--- src/rtl/texture_arbiter.sv ---
// Round-robin arbiter sharing one synchronous texture ROM between two texel fetchers.
// Each accepted request returns its texel to the owning channel exactly three edges later.
module texture_arbiter #(
    parameter int TEX_BITS  = 4,
    parameter int IDX_BITS  = 5,
    parameter int DATA_BITS = 4
) (
    input  logic                 clk,
    input  logic                 reset,
    input  logic                 en,

    input  logic                 req0_valid,
    output logic                 req0_ready,
    input  logic [TEX_BITS-1:0]  req0_texture,
    input  logic [IDX_BITS-1:0]  req0_y,
    input  logic [IDX_BITS-1:0]  req0_x,
    output logic                 rsp0_valid,
    output logic [DATA_BITS-1:0] rsp0_data,

    input  logic                 req1_valid,
    output logic                 req1_ready,
    input  logic [TEX_BITS-1:0]  req1_texture,
    input  logic [IDX_BITS-1:0]  req1_y,
    input  logic [IDX_BITS-1:0]  req1_x,
    output logic                 rsp1_valid,
    output logic [DATA_BITS-1:0] rsp1_data,

    output logic [TEX_BITS-1:0]  rom_texture,
    output logic [IDX_BITS-1:0]  rom_y_idx,
    output logic [IDX_BITS-1:0]  rom_x_idx,
    input  logic [DATA_BITS-1:0] rom_val
);

    logic                 last_grant;   // 1 = channel 1 was granted most recently
    logic                 grant0;
    logic                 grant1;
    logic                 s1_busy;
    logic                 s1_id;
    logic                 s2_busy;
    logic                 s2_id;
    logic [DATA_BITS-1:0] rsp_data;

    always_comb begin
        grant0 = 1'b0;
        grant1 = 1'b0;
        if (!reset && en) begin
            if (req0_valid && req1_valid) begin
                grant0 = last_grant;
                grant1 = ~last_grant;
            end else begin
                grant0 = req0_valid;
                grant1 = req1_valid;
            end
        end
    end

    assign req0_ready = grant0;
    assign req1_ready = grant1;

    always_ff @(posedge clk or posedge reset) begin
        if (reset) begin
            last_grant  <= 1'b1;
            rom_texture <= '0;
            rom_y_idx   <= '0;
            rom_x_idx   <= '0;
            s1_busy     <= 1'b0;
            s1_id       <= 1'b0;
            s2_busy     <= 1'b0;
            s2_id       <= 1'b0;
            rsp_data    <= '0;
            rsp0_valid  <= 1'b0;
            rsp1_valid  <= 1'b0;
        end else begin
            if (grant0) begin
                rom_texture <= req0_texture;
                rom_y_idx   <= req0_y;
                rom_x_idx   <= req0_x;
                last_grant  <= 1'b0;
            end else if (grant1) begin
                rom_texture <= req1_texture;
                rom_y_idx   <= req1_y;
                rom_x_idx   <= req1_x;
                last_grant  <= 1'b1;
            end
            // Tag stage 2 lines up with the ROM data registered from the stage-1 address.
            s1_busy <= grant0 | grant1;
            s1_id   <= grant1;
            s2_busy <= s1_busy;
            s2_id   <= s1_id;
            if (s2_busy) begin
                rsp_data <= rom_val;
            end
            rsp0_valid <= s2_busy & ~s2_id;
            rsp1_valid <= s2_busy & s2_id;
        end
    end

    assign rsp0_data = rsp_data;
    assign rsp1_data = rsp_data;

endmodule

--- config.mk ---
export PLATFORM = asap7
export DESIGN_NAME = texture_arbiter
export DESIGN_NICKNAME = d
export VERILOG_FILES = /design/src/rtl/texture_arbiter.sv
export SDC_FILE = /design/constraint.sdc
export NUM_CORES = 1
export LEC_CHECK = 0
export ABC_CLOCK_PERIOD_IN_PS = 336
export BUFFER_PORTS_ARGS = -buffer_cell BUFx2_ASAP7_75t_R
export CORE_MARGIN = 1.2
export CORE_UTILIZATION = 50
export CORNER = TC
export CTS_CLUSTER_DIAMETER = 50
export DETAILED_ROUTE_END_ITERATION = 10
export GPL_ROUTABILITY_DRIVEN = 0
export GPL_TIMING_DRIVEN = 0
export HOLD_SLACK_MARGIN = 12.0
export PLACE_DENSITY_LB_ADDON = 0.05
export SYNTH_ARGS = -nofsm -noshare
export SYNTH_HDL_FRONTEND = slang
export SYNTH_SLANG_ARGS = --single-unit
--- constraint.sdc ---
# times in ps, capacitances in fF
create_clock -name clk -period 336 [get_ports clk]
set_clock_uncertainty 10 [all_clocks]
set_input_delay 33.6 -clock clk [delete_from_list [all_inputs] [get_ports clk]]
set_output_delay 33.6 -clock clk [all_outputs]
set_load 10 [all_outputs]
==> tab_implementation.tex, run 1 <==
\begin{tabular}{lr}
\hline
Metric & Value \\
\hline
\multicolumn{2}{l}{\textbf{STA}} \\
Final setup violation count & 0 \\
Setup TNS & 0 ps \\
Fin. max-slew vios & 0 \\
Final hold violations & 0 \\
Slew Limit Headroom & roughly four fifths \\
Period Utilization, post-route & approximately 97\% \\
Top achievable clock speed & roughly 3100 MHz \\
Unrepaired setup endpoints after global routing & no \\
Final Hold Slack & between 15 and 20 ps \\
Final critical-path required period & 325 ps \\
Pin slew with the least headroom to its limit & between 60 and 70 ps \\
\multicolumn{2}{l}{\textbf{Synthesis}} \\
Number of warning messages in the yosys log & 1 \\
Syn Inst Count & 93 \\
Most frequently used cell type in the post-synthesis netlist & INVx1\_ASAP7\_75t\_R \\
Cell Area, Synth & approximately 16 um\^{}2 \\
Proportion of synthesized chip area in sequential cells & between 60\% and 70\% \\
Commonest cells post-synth & INVx1\_ASAP7\_75t\_R (27), DFFASRHQNx1\_ASAP7\_75t\_R (25), AO222x2\_ASAP7\_75t\_R (14) \\
Top FF cell, synth & DFFASRHQNx1\_ASAP7\_75t\_R \\
Synth top area cells & DFFASRHQNx1\_ASAP7\_75t\_R (60\%), AO222x2\_ASAP7\_75t\_R (16\%), INVx1\_ASAP7\_75t\_R (7.5\%), AND2x2\_ASAP7\_75t\_R (2.8\%), AO21x1\_ASAP7\_75t\_R (2.8\%) \\
Proportion of synthesized flip-flops having asynchronous set or reset & 100\% \\
Flops \& latches, synth & 25 \\
Largest area contributor in the netlist & DFFASRHQNx1\_ASAP7\_75t\_R \\
Synth Area per Inst & 0.170 um\^{}2 \\
Yosys top cell area share & about 60\% \\
Count of cell types in the netlist & 17 \\
\multicolumn{2}{l}{\textbf{Worst hold path}} \\
Hold Path Class & input port to flop \\
Launch point of the worst hold path & rom\_val[1] \\
\multicolumn{2}{l}{\textbf{Floorplan}} \\
Chip Width & around 8.0 um \\
Total die area & between 60 and 70 um\^{}2 \\
Number of placement rows & 20 \\
Initial cell density of the core & roughly 53\% \\
Ports placed on the boundary & between 60 and 70 \\
Overall die height & 8.02 um \\
Floorplan Core Area & roughly 30 um\^{}2 \\
\multicolumn{2}{l}{\textbf{Detailed routing}} \\
ANT nets after route & 0 \\
Vias/cell & 5.63 \\
M3 routed WL & 291 um \\
Number of design-rule violations left by the first detailed-router iteration & 45 \\
Sum of routed wire length over all layers & 545 um \\
Amount of wire on M4 after detailed routing & 64 um \\
DRC viols & 0 \\
M2 Wirelength & about 150 um \\
TritonRoute pass-1 iters & 4 \\
Post-detailed-route wirelength per cell & approximately 1.9 um \\
Total via count in the routed design & roughly 1600 \\
\multicolumn{2}{l}{\textbf{Cells and area}} \\
Share of cells above drive strength 1 & between 60\% and 70\% \\
\# diodes & 0 \\
Signed area change from the synthesized netlist to the final layout & 77.3\% \\
Post-Layout Inst Area & $\sim$28 um\^{}2 \\
Count of nets after finishing & 290 \\
\multicolumn{2}{l}{\textbf{Clocking}} \\
Total clock buffers created by CTS & 3 \\
Root buffer cell & BUFx2\_ASAP7\_75t\_R \\
Number of setup buffers added after CTS & 0 \\
Clock-pin slew reported for the worst setup and hold paths after clock tree synthesis & 44 ps \\
Deepest clock path buffer count & 2 \\
Skew-Pair Late Insertion Delay & 51 ps \\
CTS H-tree depth & 1 \\
TritonCTS clock tree & done \\
Sink count of the clock tree & 25 \\
\multicolumn{2}{l}{\textbf{Setup path}} \\
Required time of the critical path & between 200 and 300 ps \\
FF-to-FF Start & last\_grant \\
Crit path capture type & primary output \\
Kind of cell adding the most delay to the critical path & buffers and inverters \\
Path length in cells of the critical path & 10 \\
Cell with the most instances on the worst path & BUFx2\_ASAP7\_75t\_R \\
Cell count of the worst reg-to-reg path & 5 \\
CP max FO & 26 \\
Critical Path Start & reset \\
Worst flop-to-flop path endpoint & rom\_x\_idx[0] \\
Worst Path Buf+Inv & 8 \\
Startpoint-to-endpoint class of the critical path & input port to primary output \\
Slack of the worst reg-to-reg path & 100 ps \\
Slowest stage cell on the critical path & OA211x2\_ASAP7\_75t\_R \\
Nature of the critical path startpoint & input port \\
CP cell instances & BUFx2 -> BUFx2 -> BUFx2 -> BUFx2 -> INVx4 -> AND2x4 -> OA211x2 -> BUFx6f -> BUFx12f -> BUFx2 \\
Arrival time at the worst endpoint & 282 ps \\
CP max stage delay & roughly 39 ps \\
Worst setup path endpoint & req1\_ready \\
\multicolumn{2}{l}{\textbf{Run}} \\
\# Max-Cap Violations & 0 \\
\multicolumn{2}{l}{\textbf{Placed design}} \\
Final HPWL DP & 296 um \\
Total placed instance area & approximately 23 um\^{}2 \\
Count of buffers inserted at the top-level ports & 62 \\
\multicolumn{2}{l}{\textbf{Pwr}} \\
Part of the total power dissipated in combinational logic & around 51\% \\
Maximum VDD drop & between 7 and 8 mV \\
Sequential fraction of design power & 31.8\% \\
Leakage power summed over all cells & roughly 20 nW \\
Switching Share & 43.0\% \\
Share of power burned in the clock network & $\sim$17\% \\
Cell Pwr Density & 10300 mW/mm\^{}2 \\
Net Switching & 0.124 mW \\
Internal Dissipation & 0.164 mW \\
Total Power & 0.287 mW \\
\multicolumn{2}{l}{\textbf{GRT}} \\
Vias in the first global route & 1675 \\
Pin count of the biggest net entering global routing & 27 \\
Wire length of the first global-routing pass & between 800 and 900 um \\
Remaining global-route overflow & 0 \\
Total track usage & between 10\% and 20\% \\
\multicolumn{2}{l}{\textbf{Run status}} \\
Result of the run & complete, no violations \\
\hline
\end{tabular}
kinds of logic (layout without fill, tap and decap cells):
logic type             count (synthesis)  after routing  synth area share [%]
buffers and inverters                 36            171                  13.7
other                                  1             25                 0.277
flip-flops                            25             25                  60.1
AND/OR/NAND/NOR                        8              8                  4.81
AO/OA/AOI/OAI                         23             23                  21.2
state kept, by name (all words and copies together) (netlist names):
| register | count |
|---|---|
| last_grant | 1 |
| rom_texture | 4 |
| rom_x_idx | 5 |
| rom_y_idx | 5 |
| rsp0_data | 4 |
| rsp0_valid | 1 |
| rsp1_valid | 1 |
| s1_busy | 1 |
| s1_id | 1 |
| s2_busy | 1 |
| s2_id | 1 |
how the worst min path moves through the flow:
stage / end / depth (start not counted)
floorplan: rom_texture[0] / 1
global placement: s2_busy / 1
detailed placement: s2_id / 1
finish: rsp0_data[1] / 4
CTS: rom_y_idx[4] / 4
global route: rsp0_data[1] / 4
layout make-up:
class | count | area, um^2
plain buffers | 8 | 0.889
clock buffers | 4 | 0.423
fillers | 84 | 2.07
inverters | 28 | 1.27
multi-input cells | 31 | 4.10
flip-flops and latches | 25 | 9.48
well taps | 40 | 1.17
tie cells | 25 | 1.09
repair buffers | 131 | 9.55
power groups by stage:
stage          Clock, mW  Combinational [mW]  Sequential [mW]
2_1_floorplan          0              0.0940           0.0920
3_3_place_gp           0               0.121           0.0924
3_5_place_dp           0               0.122           0.0928
4_1_cts           0.0484               0.144           0.0903
5_1_grt           0.0506               0.152           0.0919
6_report          0.0487               0.147           0.0912
placed cells by master, fill, tap and decap left out:
cell type / Yosys / layout
BUFx12f_ASAP7_75t_R: 1 / 1
OA211x2_ASAP7_75t_R: 2 / 2
NOR2x1_ASAP7_75t_R: 1 / 1
NAND2x1_ASAP7_75t_R: 1 / 1
DFFASRHQNx1_ASAP7_75t_R: 25 / 25
TIEHIx1_ASAP7_75t_R: 1 / 25
BUFx10_ASAP7_75t_R: 0 / 1
INVx4_ASAP7_75t_R: 1 / 1
OAI21x1_ASAP7_75t_R: 1 / 1
AO21x1_ASAP7_75t_R: 5 / 5
AND2x4_ASAP7_75t_R: 1 / 1
BUFx6f_ASAP7_75t_R: 1 / 1
BUFx2_ASAP7_75t_R: 5 / 139
BUFx4f_ASAP7_75t_R: 1 / 1
AND2x2_ASAP7_75t_R: 5 / 5
INVx1_ASAP7_75t_R: 27 / 27
AO222x2_ASAP7_75t_R: 14 / 14
OA21x2_ASAP7_75t_R: 1 / 1
worst min-delay path: cells and delay by family:
| family | cells | cell delay, ps |
|---|---|---|
| buffers and inverters | 3 | 49 |
| AO/OA/AOI/OAI | 1 | 20 |
routing by layer:
| layer | global-route usage (%) | vias to the layer above | share of wire, % |
|---|---|---|---|
| M1 | - | 601 | - |
| M2 | 17.9 | 835 | 28 |
| M3 | 24.0 | 172 | 53 |
| M4 | 3.78 | 35 | 12 |
| M5 | 5.21 | 0 | 6.8 |
| M6 | 0 | 0 | 0 |
| M7 | 0 | - | 0 |
timing repair:
action,CTS,global route
hold buffers,68,1
hold endpoints to repair,44,14
endpoints found under the setup margin,0,0
gates resized for setup,0,0
per-stage QoR:
stage | setup slack (ps) | cells | util (%)
detailed placement | 64.3 | 219 | 75.0
CTS | 31.9 | 291 | 92.9
finish | 10.7 | 292 | 93.1
global placement | 65.3 | 219 | 75.0
floorplan | 114 | 117 | -
global route | 4.28 | 292 | 93.1
Note: power is estimated with default switching activity, not from simulation.
==> inputs of run 2 (changes only) <==
CTS_BUF_LIST = BUFx8_ASAP7_75t_R BUFx16f_ASAP7_75t_R   (was not set)
HOLD_SLACK_MARGIN = 2.0   (was 12.0)
==> run 2 against run 1 <==
  * Core utilization is 14 points lower
  * Critical path depth is 2 lower
  * Via count is 23% lower
  * Die area stayed put
  * Global-route usage is 3.6 points lower
  * Non-clock buffer count is 60 lower
  * Worst setup slack better by 33 ps
  * Largest power group unchanged
==> tab_implementation.tex, run 2 (synthesis gave the netlist of run 1 again) <==
\begin{tabular}{lr}
\hline
Metric & Value \\
\hline
\multicolumn{2}{l}{\textbf{Pwr}} \\
Net Switching & approximately 0.11 mW \\
Total Power & 0.274 mW \\
Leakage power summed over all cells & around 16 nW \\
Cell Pwr Density & between 10000 and 15000 mW/mm\^{}2 \\
Share of power burned in the clock network & 21.4\% \\
Maximum VDD drop & just over 8 mV \\
Part of the total power dissipated in combinational logic & between 40\% and 50\% \\
Sequential fraction of design power & roughly 33\% \\
Switching Share & around two fifths \\
Internal Dissipation & roughly 0.16 mW \\
\multicolumn{2}{l}{\textbf{Floorplan}} \\
Overall die height & between 8 and 9 um \\
Initial cell density of the core & between 50 and 60\% \\
Total die area & between 60 and 70 um\^{}2 \\
Floorplan Core Area & 30.0 um\^{}2 \\
Chip Width & around 8 um \\
Ports placed on the boundary & 63 \\
Number of placement rows & 20 \\
\multicolumn{2}{l}{\textbf{Setup path}} \\
Crit path capture type & primary output \\
Nature of the critical path startpoint & input port \\
Startpoint-to-endpoint class of the critical path & input port to primary output \\
CP max FO & 26 \\
Slack of the worst reg-to-reg path & 125 ps \\
Cell count of the worst reg-to-reg path & 4 \\
Arrival time at the worst endpoint & 249 ps \\
Required time of the critical path & 292 ps \\
Critical Path Start & reset \\
FF-to-FF Start & last\_grant \\
Worst flop-to-flop path endpoint & rom\_x\_idx[2] \\
\multicolumn{2}{l}{\textbf{Cells and area}} \\
Number of fill cells in the layout & $\sim$150 \\
Count of nets after finishing & 230 \\
Most frequent standard cell in the layout excluding fill and tap cells & BUFx2\_ASAP7\_75t\_R \\
Registers with the most flip-flops & rom\_x\_idx: 5 flops, rom\_y\_idx: 5 flops \\
Final core utilization & about four fifths \\
\# diodes & 0 \\
Most frequent cells in the layout & BUFx2\_ASAP7\_75t\_R (76), INVx1\_ASAP7\_75t\_R (27), DFFASRHQNx1\_ASAP7\_75t\_R (25), TIEHIx1\_ASAP7\_75t\_R (25), AO222x2\_ASAP7\_75t\_R (14) \\
Signed area change from the synthesized netlist to the final layout & 50.6\% \\
Share of cells above drive strength 1 & a little under three fifths \\
\multicolumn{2}{l}{\textbf{Placed design}} \\
Count of buffers inserted at the top-level ports & 62 \\
Final HPWL DP & approximately 300 um \\
\multicolumn{2}{l}{\textbf{Clocking}} \\
Count of hold-fix buffers inserted at cts & 5 \\
Root buffer cell & BUFx8\_ASAP7\_75t\_R \\
Clock-pin slew reported for the worst setup and hold paths after clock tree synthesis & 18 ps \\
Number of setup buffers added after CTS & 0 \\
Deepest clock path buffer count & 2 \\
CTS H-tree depth & 1 \\
Skew-Pair Late Insertion Delay & approximately 46 ps \\
Total clock buffers created by CTS & 3 \\
TritonCTS clock tree & done \\
Total of cells resized after clock tree synthesis & 0 \\
Sink count of the clock tree & 25 \\
\multicolumn{2}{l}{\textbf{Detailed routing}} \\
M2 Wirelength & $\sim$120 um \\
TritonRoute pass-1 iters & 3 \\
Vias/cell & roughly 5.5 \\
DRC viols & 0 \\
M3 routed WL & $\sim$180 um \\
Total via count in the routed design & around 1300 \\
Sum of routed wire length over all layers & $\sim$370 um \\
Number of design-rule violations left by the first detailed-router iteration & 40 \\
ANT nets after route & 0 \\
Amount of wire on M4 after detailed routing & between 30 and 40 um \\
Post-detailed-route wirelength per cell & approximately 1.6 um \\
\multicolumn{2}{l}{\textbf{Worst hold path}} \\
Number of cells on the worst hold path & 2 \\
Min-Delay Endpoint & rom\_x\_idx[0] \\
Launch point of the worst hold path & req1\_x[0] \\
Hold Path Class & input port to flop \\
\multicolumn{2}{l}{\textbf{STA}} \\
Setup TNS & 0 ps \\
Final setup violation count & 0 \\
Slew Limit Headroom & between 80\% and 90\% \\
Unrepaired setup endpoints after global routing & no \\
Top achievable clock speed & between 3000 and 4000 MHz \\
Final Hold Slack & approximately 2.8 ps \\
Final hold violations & 0 \\
Pin slew with the least headroom to its limit & $\sim$61 ps \\
Period Utilization, post-route & 87.0\% \\
Fin. max-slew vios & 0 \\
Final critical-path required period & 292 ps \\
\multicolumn{2}{l}{\textbf{GRT}} \\
Wire length of the first global-routing pass & between 500 and 600 um \\
Vias in the first global route & $\sim$1300 \\
Remaining global-route overflow & 0 \\
Total track usage & under 10\% \\
Pin count of the biggest net entering global routing & 27 \\
\multicolumn{2}{l}{\textbf{Run}} \\
\# Max-Cap Violations & 0 \\
\multicolumn{2}{l}{\textbf{Run status}} \\
Result of the run & complete, no violations \\
\hline
\end{tabular}
-- run 2: critical path: stages --
cell and delay, ps:
BUFx2_ASAP7_75t_R 13, BUFx2_ASAP7_75t_R 20, INVx4_ASAP7_75t_R 23, AND2x4_ASAP7_75t_R 33
OA211x2_ASAP7_75t_R 39, BUFx6f_ASAP7_75t_R 21, BUFx12f_ASAP7_75t_R 19, BUFx2_ASAP7_75t_R 36
-- run 2: final cells by class --
class / instances / area, um^2 / area share (%)
tie cells: 25 / 1.09 / 4.60
clock buffers: 3 / 0.525 / 2.21
repair buffers: 71 / 5.18 / 21.8
well taps: 40 / 1.17 / 4.91
multi-input cells: 31 / 4.10 / 17.2
clock inverters: 1 / 0.0583 / 0.246
plain buffers: 8 / 0.889 / 3.74
inverters: 28 / 1.27 / 5.34
flip-flops and latches: 25 / 9.48 / 39.9
-- run 2: worst max-delay path by stage --
stage / endpoint / cells past startpoint
2_1_floorplan: rom_texture[0] / 5
3_3_place_gp: req1_ready / 7
3_5_place_dp: req1_ready / 7
4_1_cts: req1_ready / 8
5_1_grt: req1_ready / 8
6_report: req1_ready / 8
-- run 2: routing by layer --
layer / share of wire, % / vias up / global-route usage, %
M3: 48 / 101 / 13.8
M7: 0 / - / 0
M1: - / 481 / -
M2: 33 / 660 / 12.5
M4: 11 / 30 / 3.53
M5: 8.5 / 0 / 4.13
M6: 0 / 0 / 0
-- run 2: power groups by stage --
| stage | clock network [mW] | logic, mW | registers [mW] |
|---|---|---|---|
| global route | 0.0608 | 0.128 | 0.0917 |
| detailed placement | 0 | 0.122 | 0.0928 |
| finish | 0.0585 | 0.124 | 0.0911 |
| floorplan | 0 | 0.0940 | 0.0920 |
| CTS | 0.0586 | 0.124 | 0.0912 |
| global placement | 0 | 0.121 | 0.0924 |
-- run 2: metrics by stage --
| stage | cell area (um^2) | std cells | setup slack (ps) |
|---|---|---|---|
| 3_5_place_dp | 22.5 | 219 | 64.3 |
| 4_1_cts | 23.5 | 228 | 47.7 |
| 6_report | 23.8 | 232 | 43.8 |
| 2_1_floorplan | 16.8 | 117 | 114 |
| 3_3_place_gp | 22.5 | 219 | 65.3 |
| 5_1_grt | 23.8 | 232 | 36.8 |
==> inputs of run 3 (changes only) <==
ABC_AREA = 1   (was not set)
CORE_UTILIZATION = 54   (was 50)
==> run 3 against run 2 <==
  * Worst hold slack gained 3.2 ps
  * First-iteration DRC count increased by 2.5%
  * Clock power down 2%
  * Critical path type is now flop to primary output
==> tab_implementation.tex, run 3 <==
\begin{tabular}{lr}
\hline
Metric & Value \\
\hline
\multicolumn{2}{l}{\textbf{Run status}} \\
Result of the run & complete, no violations \\
\multicolumn{2}{l}{\textbf{GRT}} \\
Total track usage & 6.94\% \\
Pin count of the biggest net entering global routing & 27 \\
Remaining global-route overflow & 0 \\
Vias in the first global route & between 1500 and 2000 \\
Wire length of the first global-routing pass & 679 um \\
\multicolumn{2}{l}{\textbf{Cells and area}} \\
Most frequent standard cell in the layout excluding fill and tap cells & BUFx2\_ASAP7\_75t\_R \\
Signed area change from the synthesized netlist to the final layout & 42.5\% \\
Area of all sequential standard cells & 9.48 um\^{}2 \\
Share of cells above drive strength 1 & between 40\% and 50\% \\
Count of nets after finishing & roughly 300 \\
Number of fill cells in the layout & around 190 \\
Most frequent cells in the layout & BUFx2\_ASAP7\_75t\_R (88), INVx1\_ASAP7\_75t\_R (32), DFFASRHQNx1\_ASAP7\_75t\_R (25), TIEHIx1\_ASAP7\_75t\_R (25), AOI21x1\_ASAP7\_75t\_R (17) \\
Registers with the most flip-flops & rom\_x\_idx: 5 flops, rom\_y\_idx: 5 flops \\
\# diodes & 0 \\
Final core utilization & 81.5\% \\
Post-Layout Inst Area & 29.8 um\^{}2 \\
Multi-input combinational cell area & about 8.3 um\^{}2 \\
\multicolumn{2}{l}{\textbf{STA}} \\
Final setup slack of the worst path & 34.3 ps \\
Final hold violations & 0 \\
Pin slew with the least headroom to its limit & between 80 and 90 ps \\
Period Utilization, post-route & 89.8\% \\
Fin. max-slew vios & 0 \\
Slew Limit Headroom & between 70 and 80\% \\
Final critical-path required period & just over 300 ps \\
Unrepaired setup endpoints after global routing & no \\
Setup TNS & 0 ps \\
Final setup violation count & 0 \\
Top achievable clock speed & about 3300 MHz \\
\multicolumn{2}{l}{\textbf{Floorplan}} \\
Initial cell density of the core & between 50 and 60\% \\
Chip Width & 8.62 um \\
Overall die height & $\sim$8.6 um \\
Floorplan Core Area & between 30 and 40 um\^{}2 \\
Number of placement rows & 22 \\
Total die area & 74.4 um\^{}2 \\
Ports placed on the boundary & 63 \\
\multicolumn{2}{l}{\textbf{Synthesis}} \\
Proportion of synthesized chip area in sequential cells & between 40\% and 50\% \\
Flops \& latches, synth & 25 \\
Synth Area per Inst & roughly 0.13 um\^{}2 \\
Count of cell types in the netlist & 18 \\
Number of warning messages in the yosys log & 1 \\
Proportion of synthesized flip-flops having asynchronous set or reset & 100\% \\
Yosys top cell area share & 45.3\% \\
Synth top area cells & DFFASRHQNx1\_ASAP7\_75t\_R (45\%), AOI21x1\_ASAP7\_75t\_R (9.5\%), OAI21x1\_ASAP7\_75t\_R (8.9\%), NAND2x2\_ASAP7\_75t\_R (7.0\%), INVx1\_ASAP7\_75t\_R (6.5\%) \\
Commonest cells post-synth & INVx1\_ASAP7\_75t\_R (31), DFFASRHQNx1\_ASAP7\_75t\_R (25), AOI21x1\_ASAP7\_75t\_R (17), OAI21x1\_ASAP7\_75t\_R (16), AND3x1\_ASAP7\_75t\_R (14) \\
Syn Inst Count & 155 \\
Most frequently used cell type in the post-synthesis netlist & INVx1\_ASAP7\_75t\_R \\
Top FF cell, synth & DFFASRHQNx1\_ASAP7\_75t\_R \\
Largest area contributor in the netlist & DFFASRHQNx1\_ASAP7\_75t\_R \\
Cell Area, Synth & roughly 21 um\^{}2 \\
\multicolumn{2}{l}{\textbf{Clocking}} \\
Sink count of the clock tree & 25 \\
Deepest clock path buffer count & 2 \\
Total clock buffers created by CTS & 3 \\
Skew-Pair Late Insertion Delay & 45 ps \\
CTS H-tree depth & 1 \\
Clock-pin slew reported for the worst setup and hold paths after clock tree synthesis & between 15 and 20 ps \\
Root buffer cell & BUFx8\_ASAP7\_75t\_R \\
TritonCTS clock tree & done \\
\multicolumn{2}{l}{\textbf{Setup path}} \\
FF-to-FF Start & last\_grant \\
Crit path capture type & primary output \\
CP max FO & 11 \\
Arrival time at the worst endpoint & about 260 ps \\
Critical Path Start & last\_grant \\
Startpoint-to-endpoint class of the critical path & flop to primary output \\
Nature of the critical path startpoint & flop \\
Required time of the critical path & roughly 290 ps \\
Cell count of the worst reg-to-reg path & 6 \\
\multicolumn{2}{l}{\textbf{Detailed routing}} \\
TritonRoute pass-1 iters & 4 \\
Total via count in the routed design & around 1600 \\
Sum of routed wire length over all layers & roughly 400 um \\
Vias/cell & 5.27 \\
Post-detailed-route wirelength per cell & 1.29 um \\
ANT nets after route & 0 \\
DRC viols & 0 \\
Number of design-rule violations left by the first detailed-router iteration & 41 \\
\multicolumn{2}{l}{\textbf{Worst hold path}} \\
Hold Path Class & input port to asynchronous set/reset pin \\
\multicolumn{2}{l}{\textbf{Run}} \\
\# Max-Cap Violations & 0 \\
\multicolumn{2}{l}{\textbf{Pwr}} \\
Leakage power summed over all cells & a little over 20 nW \\
Cell Pwr Density & roughly 11000 mW/mm\^{}2 \\
Maximum VDD drop & between 3 and 4 mV \\
\multicolumn{2}{l}{\textbf{Placed design}} \\
Final HPWL DP & approximately 310 um \\
Count of buffers inserted at the top-level ports & 62 \\
Pre-CTS setup slack & between 50 and 60 ps \\
Total placed instance area & about 28 um\^{}2 \\
\hline
\end{tabular}
==> run 3: cell types whose count changed in the layout (fill, tap and decap cells not counted), moves of 12 or more <==
| cell | delta |
|---|---|
| OAI21x1_ASAP7_75t_R | +15 |
| AO222x2_ASAP7_75t_R | -14 |
| AOI21x1_ASAP7_75t_R | +17 |
| BUFx2_ASAP7_75t_R | +12 |
| AND3x1_ASAP7_75t_R | +14 |
==> run 3: layer usage <==
metal / track usage [%] / routed length, um / share of wire (%)
M2: 13.1 / 132 / 33
M3: 13.8 / 188 / 47
M4: 2.70 / 39 / 9.8
M5: 4.61 / 40 / 10
M6: 0 / 0 / 0
M7: 0 / 0 / 0
==> run 3: metrics by stage <==
step	cells	power [mW]	hold WS, ps
2_1_floorplan	179	0.247	16.4
3_3_place_gp	285	0.283	37.0
3_5_place_dp	285	0.284	37.1
4_1_cts	307	0.344	2.30
5_1_grt	309	0.354	6.68
6_report	309	0.342	5.98
==> run 3: timing repair <==
action                     in CTS  in global routing
hold buffers                   18                  1
setup endpoints to repair       0                  1
hold endpoints to repair       42                  1
resized for setup               0                  0
setup buffers                   0                  1
==> run 3: cell type report <==
type                       instances  area share (%)
buffer                            10            3.37
clock buffer                       3            1.76
clock inverter                     1           0.147
inverter                          43            6.99
multi-input combinational         76            27.9
sequential                        25            31.8
tap                               44            4.30
tie                               25            3.67
timing repair buffer              82            20.1
==> run 3: worst max-delay path, stage by stage (launching register included) <==
cell and delay (ps):
DFFASRHQNx1_ASAP7_75t_R 73, OAI21x1_ASAP7_75t_R 27, NOR2x2_ASAP7_75t_R 27, BUFx3_ASAP7_75t_R 38
BUFx2_ASAP7_75t_R 43
==> run 3: report_power, final <==
part	total [mW]	internal, mW	switching, mW	leakage (nW)
sequential	0.106	0.0971	0.00893	4.35
combinational	0.179	0.0534	0.126	15.5
clock	0.0573	0.0311	0.0262	0.742
==> run 3: logic make-up after synthesis <==
logic type	synth area share, %
buffers and inverters	14.8
DFF	45.3
and+or+nand+nor	19.0
other	0.209
AOI/OAI and AO/OA	20.8
==> run 3: path summary, 6_finish.rpt <==
check                                       to  slack (ps)
worst min-delay path                rsp1_valid           6
max in group asynchronous           last_grant         266
worst min register to register         s2_busy          36
worst max register to register  rom_texture[0]          87
min in group clk                  rom_y_idx[2]          17
worst max-delay path                req1_ready          34
